### src/rtl/uart_rx_ex.sv
// uart_rx_ex: oversampling UART receiver (5..9 data bits, optional even/odd parity, 1 or 2 stop bits).
// Optional macro UART_RX_MAJORITY_EN: each bit becomes a 2-of-3 vote over the last three line samples.
module uart_rx_ex #(
    parameter int DATA_BITS = 8
) (
    input  logic                 clk,
    input  logic                 rst,
    input  logic                 rx_en,
    input  logic                 rx,
    input  logic [31:0]          clk_count_bit,
    input  logic [1:0]           parity_mode,
    input  logic                 stop_bits,
    output logic [DATA_BITS-1:0] data,
    output logic                 end_flag,
    output logic                 parity_err,
    output logic                 frame_err,
    output logic                 busy
);
    typedef enum logic [2:0] {IDLE, START, DATA, PARITY, STOP1, STOP2} state_t;
    localparam logic [3:0] LAST_BIT = 4'(DATA_BITS - 1);

    state_t               state_q, state_d;
    logic [1:0]           sync_q;
    logic [3:0]           hist_q, hist_d;
    logic [31:0]          cnt_q, cnt_d;
    logic [3:0]           bitn_q, bitn_d;
    logic [DATA_BITS-1:0] shreg_q, shreg_d, data_q, data_d;
    logic [1:0]           pm_q, pm_d;
    logic                 sb_q, sb_d, perr_q, perr_d, ferr_q, ferr_d;
    logic                 perr_o_q, perr_o_d, ferr_o_q, ferr_o_d, end_q, end_d;
    logic                 line, smp, tick, par_en, par_x, fin;
    logic [31:0]          start_tgt;

    assign line = sync_q[1];

`ifdef UART_RX_MAJORITY_EN
    logic [1:0] maj_q;
    always_ff @(posedge clk or posedge rst) begin
        if (rst) maj_q <= 2'b11;
        else     maj_q <= {maj_q[0], line};
    end
    // maj_q holds the line at target-2 and target-1 when the counter reaches target.
    assign smp = (maj_q[1] & maj_q[0]) | (maj_q[1] & line) | (maj_q[0] & line);
`else
    assign smp = line;
`endif

    assign start_tgt = (clk_count_bit >> 1) - 32'd4;
    assign tick      = (cnt_q == clk_count_bit - 32'd1);
    assign par_en    = (pm_q == 2'b01) || (pm_q == 2'b10);
    assign par_x     = (^shreg_q) ^ smp;

    always_comb begin
        state_d  = state_q;
        hist_d   = hist_q;
        cnt_d    = cnt_q + 32'd1;
        bitn_d   = bitn_q;
        shreg_d  = shreg_q;
        pm_d     = pm_q;
        sb_d     = sb_q;
        perr_d   = perr_q;
        ferr_d   = ferr_q;
        data_d   = data_q;
        perr_o_d = perr_o_q;
        ferr_o_d = ferr_o_q;
        end_d    = 1'b0;
        fin      = 1'b0;
        unique case (state_q)
            IDLE: begin
                cnt_d  = '0;
                hist_d = {hist_q[2:0], line};
                if (hist_q == 4'b0000 && rx_en) begin
                    state_d = START;
                    bitn_d  = '0;
                    pm_d    = parity_mode;
                    sb_d    = stop_bits;
                    perr_d  = 1'b0;
                    ferr_d  = 1'b0;
                end
            end
            START: if (cnt_q == start_tgt) begin
                cnt_d = '0;
                // A high start sample is a glitch; re-arm the history so detection restarts cleanly.
                if (smp) begin
                    state_d = IDLE;
                    hist_d  = 4'hF;
                end else begin
                    state_d = DATA;
                end
            end
            DATA: if (tick) begin
                cnt_d   = '0;
                shreg_d = {smp, shreg_q[DATA_BITS-1:1]};
                bitn_d  = bitn_q + 4'd1;
                if (bitn_q == LAST_BIT) state_d = par_en ? PARITY : STOP1;
            end
            PARITY: if (tick) begin
                cnt_d   = '0;
                perr_d  = (pm_q == 2'b01) ? par_x : ~par_x;
                state_d = STOP1;
            end
            STOP1: if (tick) begin
                cnt_d  = '0;
                ferr_d = ferr_q | ~smp;
                if (sb_q) state_d = STOP2;
                else      fin = 1'b1;
            end
            STOP2: if (tick) begin
                cnt_d = '0;
                fin   = 1'b1;
            end
            default: state_d = IDLE;
        endcase
        if (fin) begin
            state_d  = IDLE;
            hist_d   = 4'hF;
            data_d   = shreg_q;
            perr_o_d = perr_q;
            ferr_o_d = ferr_q | ~smp;
            end_d    = 1'b1;
        end
    end

    always_ff @(posedge clk or posedge rst) begin
        if (rst) begin
            state_q  <= IDLE;
            sync_q   <= 2'b11;
            hist_q   <= 4'hF;
            cnt_q    <= '0;
            bitn_q   <= '0;
            shreg_q  <= '0;
            pm_q     <= '0;
            sb_q     <= 1'b0;
            perr_q   <= 1'b0;
            ferr_q   <= 1'b0;
            data_q   <= '0;
            perr_o_q <= 1'b0;
            ferr_o_q <= 1'b0;
            end_q    <= 1'b0;
        end else begin
            state_q  <= state_d;
            sync_q   <= {sync_q[0], rx};
            hist_q   <= hist_d;
            cnt_q    <= cnt_d;
            bitn_q   <= bitn_d;
            shreg_q  <= shreg_d;
            pm_q     <= pm_d;
            sb_q     <= sb_d;
            perr_q   <= perr_d;
            ferr_q   <= ferr_d;
            data_q   <= data_d;
            perr_o_q <= perr_o_d;
            ferr_o_q <= ferr_o_d;
            end_q    <= end_d;
        end
    end

    assign data       = data_q;
    assign end_flag   = end_q;
    assign parity_err = perr_o_q;
    assign frame_err  = ferr_o_q;
    assign busy       = (state_q != IDLE);
endmodule

### config.mk
export PLATFORM = asap7
export DESIGN_NAME = uart_rx_ex
export DESIGN_NICKNAME = d
export VERILOG_FILES = /design/src/rtl/uart_rx_ex.sv
export SDC_FILE = /design/constraint.sdc
export NUM_CORES = 1
export LEC_CHECK = 0
export ABC_AREA = 1
export BUFFER_PORTS_ARGS = -buffer_cell BUFx3_ASAP7_75t_R
export CAP_MARGIN = 5
export CORE_MARGIN = 1
export CORE_UTILIZATION = 41
export CORNER = BC
export DETAILED_ROUTE_END_ITERATION = 10
export HOLD_SLACK_MARGIN = 6.0
export PLACE_DENSITY_LB_ADDON = 0.12
export SYNTH_ARGS = -nofsm -noshare
export SYNTH_HDL_FRONTEND = slang
export SYNTH_SLANG_ARGS = --single-unit
### constraint.sdc
# times in ps, capacitances in fF
create_clock -name clk -period 429 [get_ports clk]
set_clock_uncertainty 10 [all_clocks]
set_input_delay 107.25 -clock clk [delete_from_list [all_inputs] [get_ports clk]]
set_output_delay 107.25 -clock clk [all_outputs]
set_load 2 [all_outputs]
======== After elaboration in Yosys (flattened, before gate mapping) ========
Cells that the tools add are included.
storage, ports and cells
  register bits after elaboration ......... 69
  input port bits ......................... 39
  word-level logic and storage cells ...... 95
operators by class
  add/subtract/negate cells ............... 4
  equal/unequal tests ..................... 23
  mux-type cells .......................... 32
  bitwise gates (word level) .............. 4
  reductions and logical operators ........ 18
operator list
  operator                                                               count
  32-bit case mux with 3 select lines                                    1
  32-bit equality test                                                   2
  32-bit 2-to-1 mux                                                      2
  32-bit by 1-bit adder with 32-bit output, second input constant        1
  31-bit by 3-bit subtractor with 32-bit output, second input constant   1
  32-bit by 1-bit subtractor with 32-bit output, second input constant   1
  3-bit 2-to-1 mux                                                       9
  3-bit inequality test, second input constant                           8
  4-bit 2-to-1 mux                                                       5
  3-bit case mux with 6 select lines                                     1
  4-bit case mux with 2 select lines                                     2
  3-bit AND reduction                                                    4
  2-bit inequality test, second input constant                           5
  1-bit 2-to-1 mux                                                       8
  8-bit AND reduction                                                    1
  8-bit parity                                                           1
  3-bit by 2-bit equality test with 1-bit output, second input constant  2
  3-bit equality test, second input constant                             2
  1-bit case mux with 2 select lines                                     3
  2-bit nonzero test                                                     3
  3-bit nonzero test                                                     2
  4-bit by 1-bit adder with 4-bit output, second input constant          1
  4-bit by 3-bit equality test with 1-bit output, second input constant  1
  4-bit zero test                                                        1
  other kinds (12)                                                       14

======== Logic depth before layout (Yosys ltp) ========
Gate-level depths: netlist of run 1.
  depth in word-level cells ............... 7
  gate-level depth with buffers ........... 18

======== Least setup slack after synthesis of run 1 ========
Ideal clock, no wire load.
  path kind ............................... input to register
  start point ............................. in clk_count_bit[14]
  end point ............................... reg shreg_q[7]
  setup time .............................. 14.7 ps
  arrival ................................. 360.4 ps
  data required time ...................... 404.3 ps
  slack ................................... 43.9 ps
  stages on the path ...................... 15
  buffers on the path ..................... 2
  cell sequence ........................... BUFx3 > NOR2x1 > NAND2x1 > NOR2x2 > NAND2x1 > NOR2x2 > XOR2x2 > AOI21x1 > NAND2x1 > NOR2x1 > NAND2x2 > NOR2x2 > NAND2x2 > BUFx6f > OA21x2
between the ends
  longest elaborated chain between the ends .. 3
RTL lines
  item                                           line  text
  start: declaration                             10    input logic [31:0] clk_count_bit,
  32-bit by 1-bit subtractor with 32-bit output  49    assign tick = (cnt_q == clk_count_bit - 32'd1);
  32-bit equality test                           49
  2-bit AND reduction (no line)                  n/a
  end signal: assignment                         146   shreg_q <= shreg_d;
  end: declaration                               27    logic [DATA_BITS-1:0] shreg_q, shreg_d, data_q, data_d;
No other way between the ends.
A chain may end at the register's enable or synchronous reset.

======== Worst setup path after layout of run 1 ========
  start point ............................. in clk_count_bit[0]
  end point ............................... reg shreg_q[2]
Same word-level chain as after synthesis.

==> results.json, run 1 <==
{
  "avgSynthCellArea_um2": 0.128,
  "placed_cell_area_um2": 122,
  "cts-root-buf": "BUFx4",
  "place_congestion": 0.571,
  "rows": 61,
  "cap_violations": 0,
  "routed_wl_mm": 2.13,
  "tns_ps": 0,
  "final_area_um2": 123,
  "io_pins": 51,
  "synth_xor_area_share_pct": 22.5,
  "synth_ff_type": "DFFASRHQNx1",
  "status": "completed",
  "ctsHoldBuffers": 0,
  "rsz0062_at_grt": "no",
  "synth-simple-area-share_pct": 34.3,
  "vias": 6993,
  "cts_resized": 0,
  "crit_path_end_kind": "register",
  "worst_slew_pin_slew_ps": 178,
  "cts_max_level": 3,
  "area_growth_pct": 9.37,
  "io_buffers": 50,
  "wl_per_cell_um": 1.89,
  "power_frac_seq_pct": 28.6,
  "clkPwrFrac_pct": 19.3,
  "critPathKind": "in -> reg",
  "pwr-share-comb_pct": 52.1,
  "required_ps": 453,
  "cts_tree": "built",
  "synth_top_area_share_pct": 23.2,
  "synth.cell_area_um2": 113,
  "ant_nets": 0,
  "synth_largest_area_cell": "DFFASRHQNx1",
  "hpwl_mm": 1.78,
  "startpoint_type": "primary input",
  "grt_max_degree": 47,
  "clk_pin_slew_ps": 17,
  "via_per_inst": 6.22,
  "yosys.area_share.adder_pct": 0,
  "cp_max_fo": 9,
  "ys_ff_latch": 69,
  "grt_use_total_pct": 7.75,
  "fmax_mhz": 2690,
  "start_util_pct": 41.4,
  "ys_warn_count": 1,
  "intPower_uw": 465,
  "drc": 0,
  "p_sw_uw": 393,
  "synth.distinct_cells": 36,
  "min_path_type": "reg -> reg",
  "ys_top_cells_by_area": "DFFASRHQNx1, XOR2x2, NOR2x1",
  "cts.sinks": 69,
  "cts_inserted_buffers": 9,
  "gr-total-overflow": 0,
  "core-area_um2": 272,
  "setup_violations": 0,
  "die_height_um": 18.6,
  "nets": 1037,
  "clkLatencyLatePin_ps": 49,
  "drv_slew": 0,
  "drtIter0Drc": 85,
  "post_cts.repair.setup_buffers": 0,
  "synth_compound_area_share_pct": 12.4,
  "fp.dieW_um": 18.6,
  "powerDensity_nw_per_um2": 6950,
  "cts_buffer_depth": 2,
  "max-slew-margin-rel_pct": 44.2,
  "synth_comb_area_leader": "simple AND/OR/NAND/NOR gates",
  "peakVddDrop_v": 0.00250,
  "p_leak_nw": 71.8,
  "diodes": 0,
  "die-area_um2": 345,
  "grt_pass1_wl_mm": 3.35,
  "p_sw_share_pct": 45.8,
  "yosysSeqAreaShare_pct": 23.2,
  "period_needed_ps": 372,
  "grt_pass1_vias": 6551,
  "async_flop_share_pct": 100,
  "period_share_pct": 86.8,
  "syn_inst": 884,
  "drive_gt1_share_pct": 28.5,
  "hold_viol_final": 0,
  "arrival_ps": 396,
  "dr.pass1.iters": 3
}
[per-stage QoR]
stage | total power, mW | utilization [%] | hold WS (ps) | instances | setup WS [ps]
finish | 0.858 | 45.3 | 21.6 | 1125 | 56.8
global route | 0.895 | 45.3 | 24.3 | 1125 | 49.8
CTS | 0.865 | 45.3 | 22.1 | 1125 | 62.7
detailed placement | 0.700 | 44.7 | 22.1 | 1109 | 11.4
global placement | 0.700 | 44.7 | 21.9 | 1109 | 13.7
floorplan | 0.690 | - | 20.8 | 952 | 43.9
[placed cells by master, fill, tap and decap left out, drive strengths merged, types with 2 or more instances in the layout]
cell type  Yosys  routed
NOR2         150     150
NAND2        145     145
INV          126     131
XOR2         105     105
BUF           25      71
DFFASRHQN     69      69
TIEHI          1      69
AOI21         54      54
XNOR2         53      53
AO21          30      30
NAND3         29      29
OAI21         28      28
NOR3          18      18
AND3          17      17
AND2          11      11
OA21           8       8
OR4            3       3
OAI22          2       2
AND4           2       2
AND5           2       2
AOI22          2       2
[worst paths after layout]
kind	slack (ps)	cells after the start	to	startpoint
worst max-delay path	57	15	shreg_q[2]	clk_count_bit[0]
worst min-delay path	22	1	sync_q[1]	sync_q[0]
worst max register to register	102	11	cnt_q[27]	cnt_q[0]
worst min register to register	22	1	sync_q[1]	sync_q[0]
max in group asynchronous	239	3	ferr_q	rst
min in group asynchronous	79	2	cnt_q[0]	rst
[final cells by class]
class                      count  area, um2
sequential                    69       26.2
clock inverter                 5      0.423
tap                          122       3.56
multi-input combinational    663       78.0
inverter                     126       5.54
tie                           69       3.02
clock buffer                  11       1.17
timing repair buffer          60       5.48
fill                        1549        149
[critical path: stages]
cell and delay (ps):
BUFx3 14, NOR2x2 16, NAND2x2 18, NOR2x2 27, NAND2x2 27, NOR2x2 22
XOR2x2 29, AOI21x1 7, NAND2x1 10, NOR2x1 13, NAND2x2 14, NOR2x2 16
NAND2x2 24, BUFx6f 22, OA21x2 16
[state kept, by name (all words and copies together) (netlist names), 2 cells and up]
register / cells
bitn_q: 4
cnt_q: 32
data: 8
hist_q: 4
pm_q: 2
shreg_q: 8
state_q: 3
sync_q: 2
[synthesized netlist by cell type, types with 6 or more instances]
library cell and count:
DFFASRHQNx1 69, AND3x1 16, XNOR2x2 51, NAND2x2 13, BUFx3 6, INVx1 125
XOR2x2 105, BUFx2 7, NOR2x1 133, NAND3x1 28, OAI21x1 28, AND2x2 10
AO21x1 30, NOR2x2 17, AOI21x1 54, NOR3x1 18, OA21x2 8, NAND2x1 132
BUFx6f 6
[power groups by stage]
stage                     sequential [mW]  clock, mW  combinational [mW]
after floorplan                     0.238          0               0.453
after global placement              0.251          0               0.449
after detailed placement            0.251          0               0.449
after CTS                           0.246      0.170               0.449
after global routing                0.248      0.178               0.468
final                               0.246      0.165               0.447
[metal layers]
| metal | vias up | track usage [%] | routed length (um) |
|---|---|---|---|
| M2 | 3890 | 18.9 | 936 |
| M4 | 43 | 1.34 | 82 |
| M7 | - | 0 | 0 |
| M1 | 2874 | - | - |
| M6 | 0 | 0 | 0 |
| M5 | 0 | 1.74 | 48 |
| M3 | 186 | 15.7 | 1060 |
[cell families (layout without fill, tap and decap cells)]
group / Yosys count / after routing
other: 1 / 69
AOI/OAI and AO/OA: 127 / 127
xor gates and xnor gates: 158 / 158
DFF: 69 / 69
and+or+nand+nor: 378 / 378
buffers and inverters: 151 / 202
Power figures use the tool's default switching activity.
==> inputs of run 2 (changes only) <==
RECOVER_POWER = 100   (was default)
==> run 2 against run 1 <==
Compared with the run above:
- the flow now finishes with violations (max-capacitance violations, max-slew violations)
- maximum frequency shrank 6.1%
- power shrank 0.18%
- via count grew 0.31%
- combinational power is essentially flat
- core utilization shrank 0.18 points
- clock-buffer cell count is the same
- clock power is essentially flat
- wire length grew 0.14%
- hold slack is essentially flat
- setup slack lost 24 ps
- critical path type unchanged
- largest cell class unchanged
==> results.json, run 2 (synthesis gave the netlist of run 1 again) <==
{
  "fp.dieW_um": 18.6,
  "grt_max_degree": 47,
  "violations": "max-capacitance violations, max-slew violations",
  "crit_path_cell_trace": "BUFx3 -> NOR2x2 -> NAND2x2 -> NOR2x2 -> NAND2x1 -> NOR2x1 -> NAND2x1 -> NOR2x1 -> OAI21x1 -> NOR2x1 -> NAND2x1 -> NOR2x1 -> AO21x1 -> BUFx6f -> AOI21x1",
  "start_util_pct": 41.4,
  "regArea_um2": 26.2,
  "multi_input_comb_area_um2": 77.8,
  "drtIter0Drc": 84,
  "total_power_uw": 856,
  "fin_cells": 1125,
  "period_needed_ps": 396,
  "rows": 61,
  "wl_m3_mm": 1.06,
  "clkPwrFrac_pct": 19.3,
  "grt_use_total_pct": 7.75,
  "clkLatencyLatePin_ps": 49,
  "ctsHoldBuffers": 0,
  "largest_register": "cnt_q",
  "intPower_uw": 464,
  "hold_ws_ps": 21.6,
  "via_per_inst": 6.24,
  "grt_pass1_wl_mm": 3.35,
  "startpoint_type": "primary input",
  "mostFrequentLayoutCells": "NOR2x1, NAND2x1, INVx1, XOR2x2",
  "final_common_cell": "NOR2x1",
  "max-slew-margin-rel_pct": -0.964,
  "rsz0062_at_grt": "no",
  "place_congestion": 0.571,
  "area_growth_pct": 8.93,
  "p_leak_nw": 71.1,
  "worst_slew_pin_slew_ps": 323,
  "critPathKind": "in -> reg",
  "cts_inserted_buffers": 9,
  "drive_gt1_share_pct": 28.1,
  "cts_tree": "built",
  "hpwl_mm": 1.78,
  "cap_violations": 1,
  "cts.sinks": 69,
  "crit_path_end_kind": "register",
  "cts-root-buf": "BUFx4",
  "post_cts.repair.setup_buffers": 0,
  "routed_wl_mm": 2.13,
  "power_frac_seq_pct": 28.7,
  "nets": 1037,
  "drc": 0,
  "dr.pass1.iters": 3,
  "period_share_pct": 92.4,
  "largest_reg_flops": 32,
  "hold_viol_final": 0,
  "cpMostUsedCell": "NOR2x1",
  "cts_buffer_depth": 2,
  "grt_pass1_vias": 6551,
  "clk_pin_slew_ps": 17,
  "p_sw_uw": 393,
  "arrival_ps": 419,
  "die-area_um2": 345,
  "wl_m2_um": 938,
  "crit_path_max_incr_delay_ps": 35,
  "min_path_type": "reg -> reg",
  "io_buffers": 50,
  "r2r_slack_ps": 102,
  "drv_slew": 23,
  "die_height_um": 18.6,
  "wl_per_cell_um": 1.90,
  "wl_m4_um": 85,
  "slowest_stage": "NAND2x1",
  "core-area_um2": 272,
  "p_sw_share_pct": 45.9,
  "gr-total-overflow": 0,
  "ant_nets": 0,
  "fmax_mhz": 2520,
  "cp_max_fo": 32,
  "required_ps": 452,
  "cts_max_level": 3,
  "io_pins": 51,
  "pwr-share-comb_pct": 51.9,
  "peakVddDrop_v": 0.00250,
  "diodes": 0,
  "cts_resized": 0,
  "vias": 7015,
  "status": "finished with violations",
  "tns_ps": 0,
  "place_inst": 1109,
  "powerDensity_nw_per_um2": 6970,
  "n_fill_cell": 1561,
  "setup_violations": 0
}
run 2: changes by cell type in the layout (fill, tap and decap cells not counted), moves of 2 or more:
cell    before  now
BUFx2        1   18
BUFx3       56   39
NOR2x1     133  135
NOR2x2      17   15
run 2: path summary, 6_finish.rpt:
kind,from,end,cells past startpoint
setup / recovery,clk_count_bit[0],cnt_q[13],15
hold / removal,sync_q[0],sync_q[1],1
setup reg to reg,cnt_q[0],cnt_q[27],11
hold reg to reg,sync_q[0],sync_q[1],1
max in group asynchronous,rst,ferr_q,3
min in group asynchronous,rst,cnt_q[0],2
run 2: power by group through the flow:
stage          clock network [mW]  registers, mW  logic, mW
2_1_floorplan                   0          0.238      0.453
3_3_place_gp                    0          0.251      0.449
3_5_place_dp                    0          0.251      0.449
4_1_cts                     0.170          0.246      0.449
5_1_grt                     0.178          0.248      0.466
6_report                    0.166          0.246      0.445
run 2: per-stage QoR:
step	setup slack (ps)	area, um2	utilization [%]
floorplan	43.9	116	-
global placement	13.7	122	44.7
detailed placement	11.4	122	44.7
CTS	62.7	123	45.3
global route	25.1	123	45.1
finish	32.7	123	45.1
run 2: cell type report:
type                            count  share of cell area [%]
Timing Repair Buffer               60                    4.26
Clock buffer                       11                   0.949
Multi-Input combinational cell    663                    63.3
Clock inverter                      5                   0.344
Inverter                          126                    4.50
Sequential cell                    69                    21.3
Tap cell                          122                    2.90
Tie cell                           69                    2.46
run 2: worst max-delay path: cells and delay by family:
kind / cells / cell delay, ps
compound gates: 3 / 48
buf+inv: 2 / 40
simple gates: 10 / 198
run 2: routing by layer:
metal | global-route usage [%] | vias up | share of wire [%]
M7 | 0 | - | 0
M6 | 0 | 0 | 0
M5 | 1.74 | 0 | 2.2
M4 | 1.34 | 43 | 4.0
M3 | 15.7 | 191 | 50
M2 | 18.9 | 3907 | 44
M1 | - | 2874 | -
==> inputs of run 3 (changes only) <==
CORE_UTILIZATION = 40   (was 41)
==> run 3 against run 2 <==
Compared with the run above:
- flip-flop and latch count did not move
- via count rose by 0.91%
- hold slack got worse by 0.066 ps
- combinational power rose by 2%
- sequential share of layout area fell by 0.096 points
- power rose by 3.7%
- the flow now finishes without violations
- critical path type unchanged
- cell count rose by 0.36%
==> results.json, run 3 (synthesis gave the netlist of run 1 again) <==
{
  "cts-root-buf": "BUFx4",
  "cpMostUsedCell": "NAND2x2",
  "arrival_ps": 422,
  "cts_tree": "built",
  "io_pins": 51,
  "cap_violations": 0,
  "start_util_pct": 40.9,
  "die-area_um2": 353,
  "drc": 0,
  "fp.dieW_um": 18.8,
  "crit_buf_inv": 1,
  "clk_pin_slew_ps": 16,
  "tns_ps": 0,
  "cts.sinks": 69,
  "routed_wl_mm": 2.16,
  "period_needed_ps": 392,
  "area_growth_pct": 9.42,
  "max-slew-margin-rel_pct": 26.8,
  "rsz0062_at_grt": "no",
  "via_per_inst": 6.27,
  "mostFrequentLayoutCells": "NOR2x1, NAND2x1, INVx1, XOR2x2",
  "cts_resized": 0,
  "drtIter0Drc": 99,
  "critPathKind": "in -> reg",
  "drive_gt1_share_pct": 28.3,
  "powerDensity_nw_per_um2": 7190,
  "setup_violations": 0,
  "grt_pass1_vias": 6752,
  "ant_nets": 0,
  "status": "completed",
  "peakVddDrop_v": 0.00237,
  "nets": 1041,
  "core-area_um2": 276,
  "wl_per_cell_um": 1.92,
  "crit_path_end_kind": "register",
  "grt_pass1_wl_mm": 3.42,
  "crit_path_max_incr_delay_ps": 34,
  "vias": 7079,
  "drv_slew": 0,
  "slowest_stage": "NOR2x1",
  "crit_path_cell_trace": "BUFx2 -> NOR2x2 -> NAND2x2 -> NOR2x2 -> NAND2x1 -> NOR2x1 -> XOR2x2 -> AOI21x1 -> NAND2x1 -> NOR2x1 -> NAND2x2 -> NOR2x2 -> NAND2x2 -> NAND2x1 -> NAND2x2 -> OAI21x1",
  "hold_viol_final": 0,
  "diodes": 0,
  "io_buffers": 50,
  "clkLatencyLatePin_ps": 48,
  "largest_register": "cnt_q",
  "die_height_um": 18.8,
  "largest_reg_flops": 32,
  "min_path_type": "reg -> reg",
  "rows": 61,
  "startpoint_type": "primary input",
  "cts_max_level": 3,
  "placed_cell_area_um2": 122,
  "cts_buffer_depth": 2,
  "ctsHoldBuffers": 0,
  "cp_max_fo": 8,
  "post_cts.repair.setup_buffers": 0,
  "place_congestion": 0.565,
  "required_ps": 459,
  "gr-total-overflow": 0,
  "grt_max_degree": 35,
  "worst_slew_pin_slew_ps": 234,
  "cts_inserted_buffers": 9,
  "p_leak_nw": 71.7,
  "fmax_mhz": 2550,
  "final_area_um2": 123,
  "crit_family": "simple AND/OR/NAND/NOR gates",
  "dr.pass1.iters": 4,
  "period_share_pct": 91.3,
  "hpwl_mm": 1.82,
  "grt_use_total_pct": 7.76
}
## run 3: worst paths after layout
path / slack (ps) / end / start / depth (start not counted)
max: 37 / bitn_q[3] / clk_count_bit[0] / 16
min: 21 / sync_q[1] / sync_q[0] / 1
max reg2reg: 102 / cnt_q[27] / cnt_q[0] / 11
min reg2reg: 21 / sync_q[1] / sync_q[0] / 1
max in group asynchronous: 199 / cnt_q[26] / rst / 3
min in group asynchronous: 109 / ferr_q / rst / 2
## run 3: through the flow
step / power, mW / util, % / hold slack, ps / std cells / worst slack, ps
detailed placement: 0.708 / 44.3 / 21.5 / 1113 / 15.9
global placement: 0.708 / 44.3 / 21.6 / 1113 / 19.1
floorplan: 0.690 / - / 20.8 / 952 / 43.9
global route: 0.924 / 44.8 / 22.2 / 1129 / 29.1
finish: 0.888 / 44.8 / 21.5 / 1129 / 37.2
CTS: 0.899 / 45.0 / 21.7 / 1129 / 66.8
## run 3: metal layers
metal | vias to the layer above | part of all wire [%] | GRT usage, % | routed length (um)
M2 | 3979 | 45 | 18.8 | 966
M3 | 175 | 49 | 15.7 | 1060
M5 | 0 | 2.0 | 1.79 | 43
M6 | 0 | 0 | 0 | 0
M1 | 2883 | - | - | -
M7 | - | 0 | 0 | 0
M4 | 42 | 4.2 | 1.49 | 90
## run 3: cell type report
type                       instances  area [um2]
clock buffer                      12        1.56
clock inverter                     4       0.335
fill                            1492         152
inverter                         126        5.53
multi-input combinational        663        77.6
sequential                        69        26.2
tap                              122        3.56
tie                               69        3.02
timing repair buffer              64        5.61
## run 3: report_power, final
part	leakage, nW	switching (mW)	internal, mW
clock network	1.54	0.0927	0.0971
logic	62.8	0.261	0.191
registers	7.36	0.0381	0.208
total	71.7	0.391	0.496
